[src/rtl/stdp_seq_pkg.sv]
// Shared definitions for the spike frame sequencer: sequencer states and default sizing.
package stdp_seq_pkg;

  localparam int DEF_NUM_SPIKES   = 16;
  localparam int DEF_TIME_W       = 5;
  localparam int DEF_TRAIN_PERIOD = 24;
  localparam int DEF_TEST_PERIOD  = 8;
  localparam int DEF_NEUR_W       = 4;

  typedef enum logic [1:0] {
    IDLE     = 2'd0,
    RUN      = 2'd1,
    WAIT_RES = 2'd2
  } seq_state_e;

  // Completed-frame counter step; wraps naturally at 16 bits.
  function automatic logic [15:0] inc_wrap16(input logic [15:0] v);
    return v + 16'd1;
  endfunction

endpackage

[src/rtl/spike_frame_buf.sv]
// One-entry valid/ready holding buffer for an offered spike frame plus its mode bit.
module spike_frame_buf #(
  parameter int DATA_W = 8
) (
  input  logic              clk,
  input  logic              rst,
  input  logic              in_valid_i,
  output logic              in_ready_o,
  input  logic [DATA_W-1:0] in_data_i,
  output logic              out_valid_o,
  input  logic              out_pop_i,
  output logic [DATA_W-1:0] out_data_o
);

  logic              full_q, full_d;
  logic [DATA_W-1:0] data_q, data_d;
  logic              push_s;

  // Ready is forced low during reset so nothing is taken while the block is cleared.
  assign in_ready_o  = ~full_q & ~rst;
  assign push_s      = in_valid_i & in_ready_o;
  assign out_valid_o = full_q;
  assign out_data_o  = data_q;

  // Next-state for the single slot; push only when empty, pop only when full.
  always_comb begin
    full_d = full_q;
    data_d = data_q;
    if (push_s) begin
      full_d = 1'b1;
      data_d = in_data_i;
    end else if (out_pop_i) begin
      full_d = 1'b0;
    end else begin
      full_d = full_q;
    end
  end

  // Slot registers.
  always_ff @(posedge clk) begin
    if (rst) begin
      full_q <= 1'b0;
      data_q <= '0;
    end else begin
      full_q <= full_d;
      data_q <= data_d;
    end
  end

endmodule

[src/rtl/spike_frame_sequencer.sv]
// Plays buffered spike-time frames one time step per cycle and collects the test-frame winner.
// Build option: define SPIKE_NO_FIRE_EN to treat an all-ones channel time as "never spikes".
module spike_frame_sequencer
  import stdp_seq_pkg::*;
#(
  parameter int NUM_SPIKES   = DEF_NUM_SPIKES,
  parameter int TIME_W       = DEF_TIME_W,
  parameter int TRAIN_PERIOD = DEF_TRAIN_PERIOD,
  parameter int TEST_PERIOD  = DEF_TEST_PERIOD,
  parameter int NEUR_W       = DEF_NEUR_W
) (
  input  logic                         clk,
  input  logic                         rst,
  input  logic                         training,
  input  logic                         in_valid,
  output logic                         in_ready,
  input  logic [NUM_SPIKES*TIME_W-1:0] in_spike_times,
  output logic [TIME_W-1:0]            time_val,
  output logic [NUM_SPIKES-1:0]        spikes_now,
  output logic                         frame_active,
  output logic                         frame_training,
  input  logic [NEUR_W-1:0]            winning_neuron,
  output logic                         result_valid,
  input  logic                         result_ready,
  output logic [NEUR_W-1:0]            result_neuron,
  output logic [15:0]                  frame_count
);

  localparam int                 TIMES_W    = NUM_SPIKES * TIME_W;
  localparam int                 BUF_W      = TIMES_W + 1;
  localparam logic [TIME_W-1:0]  TRAIN_LAST = TIME_W'(TRAIN_PERIOD - 1);
  localparam logic [TIME_W-1:0]  TEST_LAST  = TIME_W'(TEST_PERIOD - 1);

  if ((TEST_PERIOD < 1) || (TRAIN_PERIOD > (2 ** TIME_W))) begin : g_bad_params
    $error("spike_frame_sequencer: need 1 <= TEST_PERIOD and TRAIN_PERIOD <= 2**TIME_W");
  end

  seq_state_e          state_q, state_d;
  logic [TIME_W-1:0]   time_q, time_d;
  logic [TIMES_W-1:0]  times_q, times_d;
  logic                train_q, train_d;
  logic                res_valid_q, res_valid_d;
  logic [NEUR_W-1:0]   res_neuron_q, res_neuron_d;
  logic [15:0]         count_q, count_d;

  logic                buf_full_s;
  logic [BUF_W-1:0]    buf_data_s;
  logic                load_s;
  logic                capture_s;
  logic                done_s;
  logic [TIME_W-1:0]   last_time_s;

  spike_frame_buf #(
    .DATA_W(BUF_W)
  ) u_buf (
    .clk        (clk),
    .rst        (rst),
    .in_valid_i (in_valid),
    .in_ready_o (in_ready),
    .in_data_i  ({training, in_spike_times}),
    .out_valid_o(buf_full_s),
    .out_pop_i  (load_s),
    .out_data_o (buf_data_s)
  );

  // Period is a property of the active frame, never of the live training input.
  assign last_time_s = train_q ? TRAIN_LAST : TEST_LAST;

`ifdef SPIKE_NO_FIRE_EN
  function automatic logic chan_fires(input logic [TIME_W-1:0] t_ch, input logic [TIME_W-1:0] now);
    return (t_ch == now) && (t_ch != {TIME_W{1'b1}});
  endfunction
`else
  function automatic logic chan_fires(input logic [TIME_W-1:0] t_ch, input logic [TIME_W-1:0] now);
    return (t_ch == now);
  endfunction
`endif

  // Sequencer next-state: step time, resolve the result slot, chain or retire frames.
  always_comb begin
    state_d      = state_q;
    time_d       = time_q;
    times_d      = times_q;
    train_d      = train_q;
    res_valid_d  = res_valid_q;
    res_neuron_d = res_neuron_q;
    count_d      = count_q;
    load_s       = 1'b0;
    capture_s    = 1'b0;
    done_s       = 1'b0;

    case (state_q)
      IDLE: begin
        load_s = buf_full_s;
      end
      RUN: begin
        if (time_q != last_time_s) begin
          time_d = time_q + TIME_W'(1);
        end else if (train_q) begin
          done_s = 1'b1;
        end else if (!res_valid_q || result_ready) begin
          capture_s = 1'b1;
          done_s    = 1'b1;
        end else begin
          state_d = WAIT_RES;
        end
      end
      WAIT_RES: begin
        if (result_ready) begin
          capture_s = 1'b1;
          done_s    = 1'b1;
        end else begin
          state_d = WAIT_RES;
        end
      end
      default: begin
        state_d = IDLE;
        time_d  = '0;
      end
    endcase

    // A waiting buffered frame starts on the very next cycle, without an idle bubble.
    if (done_s) begin
      count_d = inc_wrap16(count_q);
      if (buf_full_s) begin
        load_s = 1'b1;
      end else begin
        state_d = IDLE;
        time_d  = '0;
      end
    end else begin
      count_d = count_q;
    end

    if (load_s) begin
      state_d = RUN;
      time_d  = '0;
      times_d = buf_data_s[TIMES_W-1:0];
      train_d = buf_data_s[BUF_W-1];
    end else begin
      times_d = times_q;
    end

    if (capture_s) begin
      res_valid_d  = 1'b1;
      res_neuron_d = winning_neuron;
    end else if (result_ready) begin
      res_valid_d = 1'b0;
    end else begin
      res_valid_d = res_valid_q;
    end
  end

  // Sequencer registers.
  always_ff @(posedge clk) begin
    if (rst) begin
      state_q      <= IDLE;
      time_q       <= '0;
      times_q      <= '0;
      train_q      <= 1'b0;
      res_valid_q  <= 1'b0;
      res_neuron_q <= '0;
      count_q      <= 16'd0;
    end else begin
      state_q      <= state_d;
      time_q       <= time_d;
      times_q      <= times_d;
      train_q      <= train_d;
      res_valid_q  <= res_valid_d;
      res_neuron_q <= res_neuron_d;
      count_q      <= count_d;
    end
  end

  // Spike pulses only while stepping; a stalled frame holds its last time silently.
  always_comb begin
    spikes_now = '0;
    for (int i = 0; i < NUM_SPIKES; i++) begin
      spikes_now[i] = (state_q == RUN) && chan_fires(times_q[i*TIME_W +: TIME_W], time_q);
    end
  end

  assign time_val       = time_q;
  assign frame_active   = (state_q != IDLE);
  assign frame_training = train_q;
  assign result_valid   = res_valid_q;
  assign result_neuron  = res_neuron_q;
  assign frame_count    = count_q;

endmodule

[config.mk]
export PLATFORM = asap7
export DESIGN_NAME = spike_frame_sequencer
export DESIGN_NICKNAME = d
export VERILOG_FILES = /design/src/rtl/stdp_seq_pkg.sv /design/src/rtl/spike_frame_buf.sv /design/src/rtl/spike_frame_sequencer.sv
export SDC_FILE = /design/constraint.sdc
export NUM_CORES = 1
export LEC_CHECK = 0
export ABC_AREA = 1
export BUFFER_PORTS_ARGS = -buffer_cell BUFx2_ASAP7_75t_R
export CAP_MARGIN = 10
export CORE_MARGIN = 1.2
export CORE_UTILIZATION = 40
export CORNER = TC
export DETAILED_ROUTE_END_ITERATION = 8
export PLACE_DENSITY = 0.62
export SYNTH_ARGS = -nofsm -noshare
export SYNTH_HDL_FRONTEND = slang
export SYNTH_SLANG_ARGS = --single-unit
[constraint.sdc]
# times in ps, capacitances in fF
create_clock -name clk -period 341 [get_ports clk]
set_clock_uncertainty 10 [all_clocks]
set_input_delay 34.1 -clock clk [delete_from_list [all_inputs] [get_ports clk]]
set_output_delay 34.1 -clock clk [all_outputs]
set_load 1 [all_outputs]
After elaboration in Yosys (flattened, before gate mapping)
Cells that the tools add are included.
Cells by class
  add/subtract/negate cells: 2
  $mul: 0
  divide/modulo/power cells: 0
  magnitude comparators: 0
  equality and inequality tests: 19
  shift-type cells: 0
  mux-type cells: 28
  bitwise logic cells: 4
  reductions and logical operators: 24
Operator list (count)
  $eq 5x5->1: 16
  $mux 5: 4
  $add 16x1->16 const B: 1
  $logic_and 1x1->1: 16
  $mux 1: 14
  $mux 2: 6
  $pmux 5 s2: 1
  $pmux 2 s3: 1
  $reduce_bool 2->1: 3
  $add 5x1->5 const B: 1
  $ne 5x5->1: 1
  $pmux 1 s2: 2
  $reduce_or 2->1: 2
  $and 1x1->1: 2
  $eq 2x1->1 const B: 1
  $eq 2x2->1 const B: 1
  $logic_not 2->1: 1
  $not 1->1: 2
  $logic_not 1->1: 1
  $logic_or 1x1->1: 1
Word-level totals
  bits in registers: 191
  latch bits: 0
  bits in writable memories: 0
  bits in read-only memories: 0
  input port bits: 89
  word-level logic and storage cells: 87
  memories: 0

Depth between registers and ports, before layout
Gate-level depths: netlist of run 1.
  depth in word-level cells: 9
  gate-level depth with buffers: 11
  depth with buffers taken out: 9

Cells and area by module
A second synthesis of run 1 with hierarchy kept.
Second synthesis, totals
  cells, all modules: 1309
  area total of the unflattened synthesis: 173.254 um2
Modules (own cells, without submodules)
  spike_frame_sequencer: times used 1, cells each 773, area an instance 97.249 um2
  spike_frame_buf: times used 1, cells each 536, area an instance 76.006 um2

Worst setup path after synthesis of run 1
Ideal clock, no wire load.
  path kind: reg-to-reg
  from: register state_q[1]
  to: register times_q[20]
  setup time: 21.1 ps
  data arrival time: 273.9 ps
  required time: 309.9 ps
  path slack: 36.0 ps
  cell stages (with the launch flop): 10
  buffers on the path: 2
  period minus slack after synthesis: 305.0 ps
  path through: DFFHQNx1 -> INVx1 -> NOR2x1 -> OA21x2 -> AOI21x1 -> AOI21x1 -> BUFx3 -> BUFx4f -> NOR2x1 -> AOI21x1
Between the ends
  longest elaborated chain between the ends: 4
  elaborated cells on any way between the ends: 7
  classes of those cells: 2 x eq/ne; 4 x mux; 1 x reduce/logical
RTL lines
  from (decl): RTL line spike_frame_sequencer.sv:38  | seq_state_e state_q, state_d;
  from (signal assigned): RTL line spike_frame_sequencer.sv:165  | state_q <= state_d;
  $logic_not 2->1: RTL line spike_frame_sequencer.sv:92  | case (state_q)
  $mux 1: RTL line spike_frame_sequencer.sv:92
  $mux 1: RTL line spike_frame_sequencer.sv:125  | if (buf_full_s) begin
  $mux 1 *: RTL line spike_frame_sequencer.sv:123  | if (done_s) begin
  to (signal assigned): RTL line spike_frame_sequencer.sv:167  | times_q <= times_d;
  to (decl): RTL line spike_frame_sequencer.sv:40  | logic [TIMES_W-1:0] times_q, times_d;
Mark *: on every way between the ends. The rest lies on a longest branch, timed or not.
A chain may end at the register's enable or synchronous reset.

Final worst setup path of run 1
  from: register time_q[1] (netlist: time_val[1])
  to: output spikes_now[5]
Between the ends
  longest elaborated chain between the ends: 2
RTL lines
  from (decl): RTL line spike_frame_sequencer.sv:39  | logic [TIME_W-1:0] time_q, time_d;
  from (signal assigned): RTL line spike_frame_sequencer.sv:166  | time_q <= time_d;
  $eq 5x5->1: RTL line spike_frame_sequencer.sv:75  | return (t_ch == now);
  $logic_and 1x1->1: RTL line spike_frame_sequencer.sv:179  | spikes_now[i] = (state_q == RUN) && chan_fires(times_q[i*TIME_W +: TIME_W], time_q);
  to (decl): RTL line spike_frame_sequencer.sv:19  | output logic [NUM_SPIKES-1:0] spikes_now,
No other way between the ends.

==> summary by stage, run 1 <==
STA
After routing, the total negative slack on setup checks comes to -139 ps. The worst hold slack is between 5 and 6 ps. Setup repair after global routing could not meet its margin everywhere.

For the pin with the worst max-slew slack, the measured transition is between 100 and 150 ps. After layout, the worst setup slack is -15.5 ps. The final period utilization is 105%. The max-slew violation count is 0.

The final setup violation count is 15. The number of failing hold endpoints at the final stage came to 0. The timing-limited maximum frequency is between 2000 and 3000 MHz. Headroom to the max-slew limit came out at between 50% and 60%.

The smallest clock period supported by the final layout is computed as roughly 360 ps.

GRT
The overall routing resource usage is about 8.4%. The first-pass GRT wire length is around 4700 um. The number of global-route vias before repair is approximately 9700.

For this run the aggregate overflow at the end of global routing stands at 0. Entering global routing, the biggest net connects 46 pins.

Clocking
The TritonCTS clock tree is built. The clock tree root buffer cell is BUFx4_ASAP7_75t_R. The clock sink count is 191. The register clock-pin slew on the reported worst setup and hold paths is 22 ps. The number of clock buffers added by TritonCTS is 17. The worst-skew pair later-pin latency is roughly 88 ps.

Counting along the longest clock path gives a buffer depth of 2. The number of H-tree levels is 4.

Die
The number of top-level pins is between 100 and 150. The placement row count is 67. The floorplan step defined a die boundary enclosing ~430 sq um. The placeable core region is between 300 and 400 sq um. From left edge to right edge, the die measures approximately 21 um. For this configuration, the core starts out at a cell density of between 40% and 50%. The height of the die is a little over 20 um.

Power and ir drop
The clock share of power is 34.0%. IR analysis of the VDD net gives a maximum drop of about 3.8 mV. Per report_power, the combinational group accounts for between 20% and 30% of the total. For this design the total switching power over the nets is roughly 0.45 mW. The internal power component is 1.27 mW. The switching share of power is 26.4%.

The power per cell area is a little under 10000 mW/mm^2. The sequential group share of total power is between 40 and 50%. In this run the static leakage power is 170 nW.

Setup path
Measured in cells, the most critical reg-to-reg path has a length of 11. The class of the most critical setup path is reg2out. The largest individual stage delay along the critical path comes from the cell DFFHQNx1_ASAP7_75t_R.

The buffer and inverter count on the worst path is 3. The biggest fanout along the worst timing path is 8. The family of cells with the greatest summed delay on the critical path is buffers and inverters.

For the worst setup path, the data arrival time is about 310 ps. By instance count, the cell type seen most on the critical path is BUFx3_ASAP7_75t_R. Across all register-to-register paths, the minimum setup slack is 4 ps. STA classifies the critical path startpoint as a flop. At the worst endpoint, the required time is just under 300 ps. The worst register-to-register path ends at times_q[52].

The critical path goes through BUFx3, BUFx6f, AO22x1, OR4x1, AOI211x1, BUFx3. On the worst path, the slowest cell contributes a delay of approximately 63 ps. The startpoint of the worst-slack reg-to-reg timing path is time_val[1]. The element type at the critical path end is a primary output.

Drt
After the first detailed-routing iteration, the DRC count stood at 200. The detail route stage leaves a number of antenna-violating nets equal to 0. For this run, design rule violations remaining after detail routing come to 0. The total wirelength of the detailed-routed design is just under 3000 um. The detailed-routing iteration count for the pre-antenna-repair pass is 4.

The routed via count is 10182. After detailed routing, the average wire length per cell comes to around 1.8 um. The via-per-instance ratio is ~6.3.

Synthesis
Summed over its instances, the top area cell type makes up 41.7% of the synthesized netlist area. The post-synthesis async set-or-reset flop share is 0%. The sequential-to-total area share from yosys stat is a little over two fifths. The complex-gate fraction of the synthesized area is 25.6%. In this run, synthesis produced a sequential element count of approximately 190. The adder-cell share of the synthesized area is 0%.

The leading area contributor after synthesis is DFFHQNx1_ASAP7_75t_R. By count the netlist is led by NOR2x1_ASAP7_75t_R (192), DFFHQNx1_ASAP7_75t_R (191), INVx1_ASAP7_75t_R (120), AO21x1_ASAP7_75t_R (100), AOI21x1_ASAP7_75t_R (98). Counting every net in the synthesized netlist gives between 1000 and 1500. By area the synthesized netlist is led by DFFHQNx1_ASAP7_75t_R (42%), NOR2x1_ASAP7_75t_R (13%), AOI21x1_ASAP7_75t_R (8.6%), AO21x1_ASAP7_75t_R (6.6%), OR2x2_ASAP7_75t_R (5.2%). A synthesized cell averages about 0.13 sq um. The synthesized netlist devotes a little under a quarter of its cell area to simple gates. The parity-gate share of the synthesized area counting xor and xnor cells is less than 1%. The number of instances in the synthesized netlist is ~1000. The library cell with the highest instance count after synthesis is NOR2x1_ASAP7_75t_R. The netlist area before placement is around 130 sq um.

Among all flip-flop cells after synthesis, the most frequent one is DFFHQNx1_ASAP7_75t_R. By area, the combinational part of the netlist is dominated by compound AO/OA/AOI/OAI gates. For this run, the number of Yosys warnings is 1. The distinct cell type count after synthesis is 31.

Final layout
Compared with the post-synthesis result, the final layout area differs by 32.9%. 0 antenna diodes ended up in the layout. The count of cells in the finished layout, fillers not included, comes to around 1600.

The fraction of layout cells with a size suffix above 1 is 43.8%. The final cell utilization of the core is between 50% and 60%. After the last flow step, the layout net total stands at between 1500 and 2000. Counting the fill cells in the layout gives about 1700.

Placed design
The total half-perimeter wirelength after legalization and detailed placement is 1900 um. Prior to clock tree synthesis, the placed netlist has a worst setup slack of between 15 and 20 ps. After detailed placement, the design holds a cell count of 1280. The count of buffers added on input and output ports is approximately 130.

The global placement routability congestion is ~0.54.

Hold path
The worst hold path belongs to the class in2reg. The worst hold path was traced through 5 stages. In this run the most critical hold path is launched from in_spike_times[73]. The worst hold endpoint is u_buf.out_data_o[73].

Status
The final reports fail on negative setup slack. The run finished, with violations left.

Run
Max-cap violations in this run came to 0.
through the flow:
step	instance area [sq um]	power [mW]
after floorplan	133	1.03
after global placement	145	1.08
after detailed placement	145	1.08
after CTS	174	1.71
after global routing	177	1.77
final	177	1.72
power groups by stage:
stage | Combinational (mW) | Clock (mW) | Sequential (mW)
after floorplan | 0.241 | 0 | 0.790
after global placement | 0.282 | 0 | 0.794
after detailed placement | 0.283 | 0 | 0.794
after CTS | 0.350 | 0.594 | 0.771
after global routing | 0.385 | 0.613 | 0.772
final | 0.365 | 0.586 | 0.771
worst max path at each step:
| stage | start | to | slack (ps) | cells past startpoint |
|---|---|---|---|---|
| 3_3_place_gp | time_val[0] | times_q[53] | 23 | 9 |
| 4_1_cts | time_val[2] | spikes_now[14] | -21 | 6 |
| 6_report | time_val[1] | spikes_now[5] | -15 | 6 |
| 3_5_place_dp | time_val[0] | times_q[40] | 19 | 9 |
| 5_1_grt | time_val[1] | spikes_now[5] | -30 | 6 |
| 2_1_floorplan | state_q[1] | times_q[20] | 36 | 9 |
tightest hold or removal path, cell delays in order:
cell and delay (ps):
BUFx2_ASAP7_75t_R 15, BUFx2_ASAP7_75t_R 17, BUFx2_ASAP7_75t_R 17, AO21x1_ASAP7_75t_R 19, BUFx2_ASAP7_75t_R 18
timing repair:
item | in CTS | in global routing
pin swaps | 24 | 31
endpoints found under the hold margin | 87 | 0
setup buffers | 21 | 13
endpoints found under the setup margin | 16 | 85
hold buffers | 261 | 0
cloned | 1 | 2
resized for setup | 57 | 36
layout make-up:
class | instances | area [sq um] | area share [%]
clock buffer | 26 | 5.51 | 3.11
timing repair buffer | 467 | 37.6 | 21.2
clock inverter | 4 | 0.365 | 0.206
multi-input combinational | 660 | 68.6 | 38.7
sequential | 191 | 55.7 | 31.4
tap | 134 | 3.91 | 2.20
inverter | 124 | 5.55 | 3.13
flip-flops by register name (all words and copies together) (netlist names):
name               flops
state_q                2
result_neuron          4
frame_training         1
time_val               5
frame_count           16
result_valid           1
u_buf.out_data_o      81
times_q               80
u_buf.out_valid_o      1
cell usage in the layout, fill, tap and decap left out, types with 10 or more instances in the layout:
cell type and n:
NOR2x2_ASAP7_75t_R 19, AOI211x1_ASAP7_75t_R 10, AO22x1_ASAP7_75t_R 38, AO21x1_ASAP7_75t_R 100
BUFx6f_ASAP7_75t_R 19, AOI21x1_ASAP7_75t_R 98, OAI21x1_ASAP7_75t_R 14, BUFx3_ASAP7_75t_R 61
OR4x1_ASAP7_75t_R 10, BUFx10_ASAP7_75t_R 18, DFFHQNx1_ASAP7_75t_R 189, OR2x2_ASAP7_75t_R 79
OA21x2_ASAP7_75t_R 17, INVx1_ASAP7_75t_R 117, NAND2x1_ASAP7_75t_R 41, NOR2x1_ASAP7_75t_R 173
AOI22x1_ASAP7_75t_R 21, BUFx2_ASAP7_75t_R 379
per-layer routing:
metal / global-route usage [%] / vias to the layer above / wire [um]
M7: 0 / - / 0
M6: 0 / 0 / 0
M5: 2.55 / 0 / 101
M4: 2.40 / 97 / 222
M3: 16.3 / 448 / 1400
M2: 19.8 / 5424 / 1240
M1: - / 4213 / -
kinds of logic (layout without fill, tap and decap cells):
| family | after synthesis | in the layout |
|---|---|---|
| XOR/XNOR | 7 | 7 |
| buffers and inverters | 190 | 621 |
| AND/OR/NAND/NOR | 349 | 349 |
| flip-flops | 191 | 191 |
| AO/OA/AOI/OAI | 304 | 304 |
No activity file was read; power rests on OpenSTA's default activity.
==> inputs of run 2 (changes only) <==
--- a/config.mk
+++ b/config.mk
@@ -5,7 +5,7 @@
 export SDC_FILE = /design/constraint.sdc
 export NUM_CORES = 1
 export LEC_CHECK = 0
-export ABC_AREA = 1
+export ABC_AREA = 0
 export BUFFER_PORTS_ARGS = -buffer_cell BUFx2_ASAP7_75t_R
 export CAP_MARGIN = 10
 export CORE_MARGIN = 1.2
@@ -13,6 +13,7 @@
 export CORNER = TC
 export DETAILED_ROUTE_END_ITERATION = 8
 export PLACE_DENSITY = 0.62
+export SLEW_MARGIN = 20
 export SYNTH_ARGS = -nofsm -noshare
 export SYNTH_HDL_FRONTEND = slang
 export SYNTH_SLANG_ARGS = --single-unit
==> run 2 against run 1 <==
Compared with the run above:
- the run still ends with negative setup slack unresolved
- core utilization decreased by 0.50 points
- maximum frequency about the same
- combinational power rose by 5%
- worst hold slack improved by 1.2 ps
- total power shrank 0.27%
- critical path type unchanged
- largest power group unchanged
- highest routed layer unchanged
==> summary by stage, run 2 <==
Run
The total of max-cap violations is 0.

Clocking
Clock tree synthesis selected as its root buffer the cell BUFx4_ASAP7_75t_R. The H-tree was split into 4 levels. The clock reaches the later pin of the worst-skew pair after between 80 and 90 ps. The clock sink count is approximately 190.

TritonCTS built the clock tree. Clock-pin slew was measured on the worst setup and hold paths at around 21 ps. The number of buffers created by CTS is 17. The clock tree buffer depth is 2.

Drt
The initial detailed-routing violation count is between 200 and 250. In the routed design, unresolved DRC markers number 0. The routed length per placed instance is 2.01 um.

The amount of wire on M3 after detailed routing is around 1400 um. The detailed router put a total of roughly 1200 um of wire on M2. In the routed layout, each cell is associated on average with a via count of approximately 6.8. The detailed-routing iteration count for the pre-antenna-repair pass is 4. The count of nets left with antenna violations once routing finished came out at 0. Summed over all layers, the routed wires come to around 2900 um. The length of routed M4 wiring is roughly 170 um.

The routed layout has 9668 vias.

Die
The die extent in x is between 20 and 25 um. After floorplanning, the core was divided into 66 placement rows. From bottom edge to top edge, the die measures between 20 and 25 um. The number of top-level pins is ~130.

The initial utilization of the core area, before any placement, comes to approximately two fifths. The die covers approximately 430 sq um. The floorplan step defined a core boundary enclosing between 300 and 400 sq um.

Final layout
Once layout is complete, the cells apart from fillers number ~1400. The final cell utilization of the core is a little over half. The most common cell after layout, fill and taps aside is BUFx2_ASAP7_75t_R.

Relative to the synthesized area, the layout overhead comes to 29.8%. At the end of the flow, the number of nets in the layout was roughly 1400. Leaving out fill and tap cells, the most frequent cells in the layout are BUFx2_ASAP7_75t_R (378), DFFHQNx1_ASAP7_75t_R (190), OA21x2_ASAP7_75t_R (167), OAI21x1_ASAP7_75t_R (86), AOI211x1_ASAP7_75t_R (82). The fraction of layout cells with a size suffix above 1 is about three fifths. Once layout is done, the placed cells without fillers occupy 172 sq um. The number of flip-flops under the largest register name is a little over 80.

The number of inserted diodes is 0.

GRT
Across every metal layer, demand over resource in global routing totals under 10%. The number of global-route vias before repair is slightly above 9000. Entering global routing, the biggest net connects 85 pins. The first-pass GRT wire length is approximately 4500 um.

The total congestion overflow is 0.

Synthesis
A synthesized cell averages 0.151 sq um. The synthesized netlist devotes 0% of its cell area to adder and majority cells. The library cell with the highest instance count after synthesis is DFFHQNx1_ASAP7_75t_R. The synthesized netlist devotes approximately 6.8% of its cell area to XOR and XNOR gates. The number of nets produced by synthesis is 967. The commonest cells after synthesis are DFFHQNx1_ASAP7_75t_R (191), OA21x2_ASAP7_75t_R (167), OAI21x1_ASAP7_75t_R (86), AOI211x1_ASAP7_75t_R (82), BUFx2_ASAP7_75t_R (74). By area the synthesized netlist is led by DFFHQNx1_ASAP7_75t_R (42%), OA21x2_ASAP7_75t_R (13%), AOI211x1_ASAP7_75t_R (11%), OAI21x1_ASAP7_75t_R (7.5%), BUFx2_ASAP7_75t_R (4.1%). The distinct cell type count after synthesis is 36.

Synthesis produced a netlist whose cell count is 878. The leading area contributor after synthesis is DFFHQNx1_ASAP7_75t_R. The top-area cell type share of the netlist area is 41.9%. After synthesis the netlist holds a flip-flop and latch count of roughly 190. The synthesized netlist devotes roughly 37% of its cell area to compound gates.

The synthesized netlist devotes 6.52% of its cell area to simple gates. The sequential-to-total area share from yosys stat is about two fifths. The leading register cell type out of synthesis is DFFHQNx1_ASAP7_75t_R. The synthesis warning total is 1.

The combinational family with the most area after synthesis is compound AO/OA/AOI/OAI gates. Counting flops with an async set or reset pin after synthesis yields a share of 0%. The netlist area before placement is 133 sq um.

Setup path
The end point of the critical path is spikes_now[10]. The data arrival time of the critical path is between 300 and 400 ps. The endpoint identified for the worst register-to-register timing path is times_q[77]. The delay contributed by the slowest stage of the critical path is 65 ps. The class of the most critical setup path is reg2out. The startpoint of the worst-slack reg-to-reg timing path is time_val[0]. Tracing the worst setup path back leads to its startpoint at time_val[2]. Traced cell by cell, the critical path runs through BUFx10, BUFx3, XNOR2x2, OA21x2, AND4x1, BUFx3. The startpoint type of the worst setup path is a flop. The slack of the worst reg-to-reg path is 9 ps. The slowest library cell on the worst path is DFFHQNx1_ASAP7_75t_R. The depth of the worst register-to-register path is 7. Among the stages of the critical path, the cell type that occurs most often is BUFx3_ASAP7_75t_R. The required time at the endpoint of the critical path is 297 ps. In this run the worst path has a maximum fanout of 8. The worst setup path is captured at a primary output.

Status
The final reports fail on negative setup slack. The run finished, with violations left.

Placed design
After detailed placement, the design holds a cell count of between 1000 and 1500. The instance area at placement is about 140 sq um. The congestion estimate from routability-driven global placement came to ~0.53. The port buffer count is between 100 and 150.

Summed over all nets, the half-perimeter wirelength after detailed placement is approximately 1800 um.

STA
The minimum clock period is 356 ps. In the post-route analysis, the smallest setup slack over all paths is -15.5 ps. Setup violations remaining at the end of the flow were counted as 16. The number of failing hold endpoints at the final stage was 0.

Based on the critical path, the design can be clocked at up to 2810 MHz. The relative slew slack is 47.7%. The final critical path takes up 105% of the cycle. Setup repair after global routing could not meet its margin everywhere. The slew at the pin closest to its max-slew limit is 167 ps. The max-slew violation count is 0.

Power and ir drop
The worst IR drop on VDD is a little under 3 mV. The analysis attributes to cell leakage a power of between 150 and 200 nW. In this run the power density over the cells is about 10000 mW/mm^2.

Hold path
The min-delay analysis places its worst path in the category in2reg. The critical hold path startpoint is in_spike_times[40].
run 2: cell count changes after synthesis, moves of 21 or more:
| cell | change |
|---|---|
| BUFx2_ASAP7_75t_R | +31 |
| OA21x2_ASAP7_75t_R | +150 |
| NOR2x1_ASAP7_75t_R | -186 |
| XOR2x2_ASAP7_75t_R | +21 |
| NAND2x1_ASAP7_75t_R | -31 |
| AO22x1_ASAP7_75t_R | -39 |
| INVx1_ASAP7_75t_R | -57 |
| AOI21x1_ASAP7_75t_R | -95 |
| AOI211x1_ASAP7_75t_R | +72 |
| XNOR2x2_ASAP7_75t_R | +28 |
| AO21x1_ASAP7_75t_R | -87 |
| OAI21x1_ASAP7_75t_R | +72 |
| OR2x2_ASAP7_75t_R | -75 |
run 2: timing repair:
| action | in CTS | in global routing |
|---|---|---|
| hold buffers | 231 | 30 |
| gates resized for setup | 47 | 19 |
| cloned | 3 | 2 |
| setup buffers | 21 | 7 |
| endpoints found under the hold margin | 94 | 25 |
| setup endpoints to repair | 16 | 93 |
| pin swaps | 15 | 12 |
run 2: how the worst min path moves through the flow:
stage | to | slack, ps | depth (start not counted)
floorplan | u_buf.out_valid_o | 35 | 2
global placement | times_q[31] | 51 | 1
detailed placement | times_q[34] | 51 | 1
CTS | u_buf.out_data_o[18] | -42 | 2
global route | u_buf.out_data_o[40] | 2 | 5
finish | u_buf.out_data_o[40] | 7 | 5
run 2: final cells by class:
type,count,area (sq um)
Tap cell,132,3.85
Timing Repair Buffer,461,36.7
Clock inverter,14,3.08
Multi-Input combinational cell,539,66.7
Fill cell,1627,151
Sequential cell,191,55.7
Clock buffer,18,3.57
Inverter,63,2.89
run 2: cells by family after synthesis:
kind of cell / Yosys count
simple gates: 90
xor+xnor: 56
buf+inv: 148
compound gates: 393
flops: 191
run 2: report_power, final:
group	internal [mW]	total (mW)	switching, mW
combinational	0.230	0.383	0.153
sequential	0.747	0.797	0.0498
clock	0.249	0.538	0.289
run 2: metal layers:
layer | up-vias | part of all wire (%) | track usage (%)
M1 | 3922 | - | -
M2 | 5278 | 41 | 18.3
M3 | 373 | 49 | 16.0
M4 | 95 | 6.1 | 2.05
M5 | 0 | 3.7 | 2.46
M6 | 0 | 0 | 0
M7 | - | 0 | 0
run 2: worst max-delay path, delay by kind of cell (launching register included):
family	cells	cell delay (ps)
XOR/XNOR	1	27
flip-flops	1	65
AND/OR/NAND/NOR	1	33
AO/OA/AOI/OAI	1	21
buffers and inverters	3	75
run 2: stage by stage:
step | setup WS, ps | total power, mW | hold slack, ps | setup TNS (ps)
finish | -15.5 | 1.72 | 6.83 | -169
global route | -26.0 | 1.76 | 2.19 | -354
CTS | -17.2 | 1.71 | -41.6 | -284
detailed placement | 22.2 | 1.13 | 50.9 | 0
global placement | 24.9 | 1.12 | 50.8 | 0
floorplan | 25.7 | 1.09 | 34.5 | 0
==> inputs of run 3 (changes only) <==
==> constraint.sdc (replaced) <==
# times in ps, capacitances in fF
create_clock -name clk -period 370 [get_ports clk]
set_clock_uncertainty 10 [all_clocks]
set_input_delay 37 -clock clk [delete_from_list [all_inputs] [get_ports clk]]
set_output_delay 37 -clock clk [all_outputs]
set_load 1 [all_outputs]
==> run 3 against run 2 <==
Compared with the run above:
- the flow now finishes without violations
- sequential share of layout area is 0.40 points higher
- flip-flop and latch count unchanged
- combinational power fell by 9.4%
- non-clock buffer count is 24 lower
- critical path type unchanged
- critical path depth is 1 higher
- register-to-register slack gained 14 ps
- cell count shrank 1.8%
- critical endpoint is now spikes_now[2]
- routed wire length is 3.7% lower
==> summary by stage, run 3 (same netlist as run 2, synthesis figures left out) <==
Die
The placement row count is 66. The core region is between 300 and 400 sq um. For this configuration, the core starts out at a cell density of between 40% and 50%. The floorplan step set the die height to around 21 um. The overall die area is between 400 and 500 sq um. about 130 I/O pins were placed. From left edge to right edge, the die measures 20.6 um.

Drt
The final layout contains routed wiring with a total length of 2750 um. The M2 wire length is between 1000 and 1500 um. The top routing layer in use is M5. The number of nets still failing antenna checks after routing is 0. Wire segments on M3 add up to about 1300 um in the final route.

Dividing the detail-routed wire length by the instance count gives approximately 2 um. The length of routed M4 wiring is about 170 um. Summing over every cut layer, the via total after detailed routing is around 9400. The first routing iteration left 219 violations. The post-route DRC violation count is 0. In the routed layout, each cell is associated on average with a via count of ~6.8. The first detailed-routing pass took 4 iterations.

Power and ir drop
The design draws 1.66 mW. The worst IR drop on VDD is about 3.6 mV. For this design the ratio of total power to cell area is a little under 10000 mW/mm^2. Summed over all cells, the static leakage comes to ~150 nW.

Final layout
The top cell types in the final layout, fill and taps aside, are BUFx2_ASAP7_75t_R (392), DFFHQNx1_ASAP7_75t_R (189), OA21x2_ASAP7_75t_R (167), OAI21x1_ASAP7_75t_R (86), AOI211x1_ASAP7_75t_R (82). Cells with a size suffix above 1 make up between 50% and 60% of the layout. The area of the multi-input gates is between 60 and 70 sq um. The layout has 1685 filler cells.

The number of inserted diodes is 0. The number of cells in the finished layout apart from fillers is 1393. After routing the design area is roughly 170 sq um.

The total area of sequential cells is around 56 sq um. The number of flip-flops under the largest register name is 81. The number of nets in the final layout is between 1000 and 1500. From synthesis to final layout, the design area changed by 28.3%. The most common cell after layout, fill and taps aside is BUFx2_ASAP7_75t_R.

Clocking
The clock sink count is about 190. The clock tree root buffer cell is BUFx4_ASAP7_75t_R. The register clock-pin slew on the reported worst setup and hold paths is ~19 ps.

The number of H-tree levels is 4. The number of buffers created by CTS is 17. TritonCTS built the clock tree.

The later pin in the worst-skew pair is clocked with a latency of roughly 90 ps. The clock passes through at most 2 buffers.

Setup path
The data arrival time of the critical path is 315 ps. The worst setup path is launched from a flop. The worst setup path is captured at a primary output. On the worst path, the slowest cell contributes a delay of about 58 ps. Walking the worst path, the cells encountered are BUFx6f, BUFx6f, XOR2x2, AO221x1, OR4x1, INVx1, BUFx3. Of all nets on the critical path, the largest fanout is 11.

Among all stages on the critical path, the largest delay is contributed by DFFHQNx1_ASAP7_75t_R. In this run the number of cells on the critical path is 7. The required time at the endpoint of the critical path is about 320 ps. The depth of the worst register-to-register path is 6. The critical path's most frequent cell is BUFx6f_ASAP7_75t_R. The buffer and inverter count on the worst path is 4. Grouping stages by cell kind, the critical path spends the most delay in buffers and inverters. The class of the most critical setup path is reg2out.

GRT
The maximum number of pins on one net before global-route repair is approximately 120. For this run the aggregate overflow at the end of global routing stands at 0. The number of global-route vias before repair came to just under 9000. Global routing used between 7 and 8% of the available tracks across all layers. The first-pass GRT wire length is 4350 um.

STA
The minimum clock period is approximately 360 ps. The number of failing hold endpoints at the final stage came to 0. The final period utilization is 97.8%. The timing-limited maximum frequency is 2760 MHz.

The slew at the pin closest to its max-slew limit is about 130 ps. The max-slew violation count was 0. Setup repair after global routing could not meet its margin everywhere. Setup violations remaining at the end of the flow were counted as 0. The relative slew slack is approximately three fifths. The final setup TNS is 0 ps.

Hold path
The min-delay analysis places its worst path in the category in2reg. The worst hold path was traced through 4 stages.

Placed design
The total half-perimeter wirelength after legalization and detailed placement is about 1700 um. The global placement routability congestion is between 0.5 and 0.6. The number of placed instances with taps included is ~1100. The port buffer count is 133.

The instance area at placement is approximately 140 sq um.

Run
The tool flagged a number of max-cap violations equal to 0.

Status
The flow ran to the end, and the final reports show no timing, DRC or antenna violations.
==> run 3: report_power, final <==
group	leakage, nW	internal (mW)	switching, mW
Sequential	43.1	0.689	0.0454
Combinational	100	0.208	0.140
Clock	9.47	0.317	0.258
Total	153	1.21	0.443
==> run 3: path summary, 6_finish.rpt <==
kind | startpoint | endpoint | slack (ps)
max | time_val[0] | spikes_now[2] | 8
min | winning_neuron[1] | result_neuron[1] | 6
max reg2reg | time_val[2] | times_q[48] | 23
min reg2reg | u_buf.out_data_o[55] | times_q[55] | 46
==> run 3: stage by stage <==
| step | worst slack, ps | hold WS, ps | utilization (%) |
|---|---|---|---|
| after floorplan | 54.7 | 37.4 | - |
| after global placement | 42.0 | 50.6 | 43.9 |
| after detailed placement | 40.8 | 51.0 | 43.9 |
| after CTS | 1.28 | -41.1 | 51.7 |
| after global routing | -7.16 | 0.980 | 52.7 |
| final | 8.32 | 5.79 | 52.7 |
==> run 3: metal layers <==
| metal | GRT usage [%] | vias to the layer above |
|---|---|---|
| M7 | 0 | - |
| M6 | 0 | 0 |
| M5 | 2.15 | 0 |
| M4 | 2.36 | 85 |
| M3 | 15.2 | 346 |
| M2 | 18.2 | 5110 |
| M1 | - | 3873 |
==> run 3: cell type report <==
| cell class | count | area share (%) |
|---|---|---|
| Inverter | 63 | 1.68 |
| Clock inverter | 10 | 1.21 |
| Tap cell | 132 | 2.26 |
| Sequential cell | 191 | 32.7 |
| Clock buffer | 21 | 3.00 |
| Multi-Input combinational cell | 539 | 39.0 |
| Timing Repair Buffer | 437 | 20.1 |
==> run 3: worst register-to-register path, stage by stage, from the launching register on <==
cell and delay [ps]:
DFFHQNx1_ASAP7_75t_R 59, OR3x1_ASAP7_75t_R 36, OR3x2_ASAP7_75t_R 47, OA211x2_ASAP7_75t_R 45, BUFx6f_ASAP7_75t_R 30, OA21x2_ASAP7_75t_R 84, AOI211x1_ASAP7_75t_R 16
==> run 3: what timing repair did <==
action                                  in CTS  in global routing
gates resized for setup                     18                  6
setup buffers                               10                  2
endpoints found under the setup margin      11                 13
pin swaps                                    0                  0
hold buffers                               228                 34
endpoints found under the hold margin      101                 36
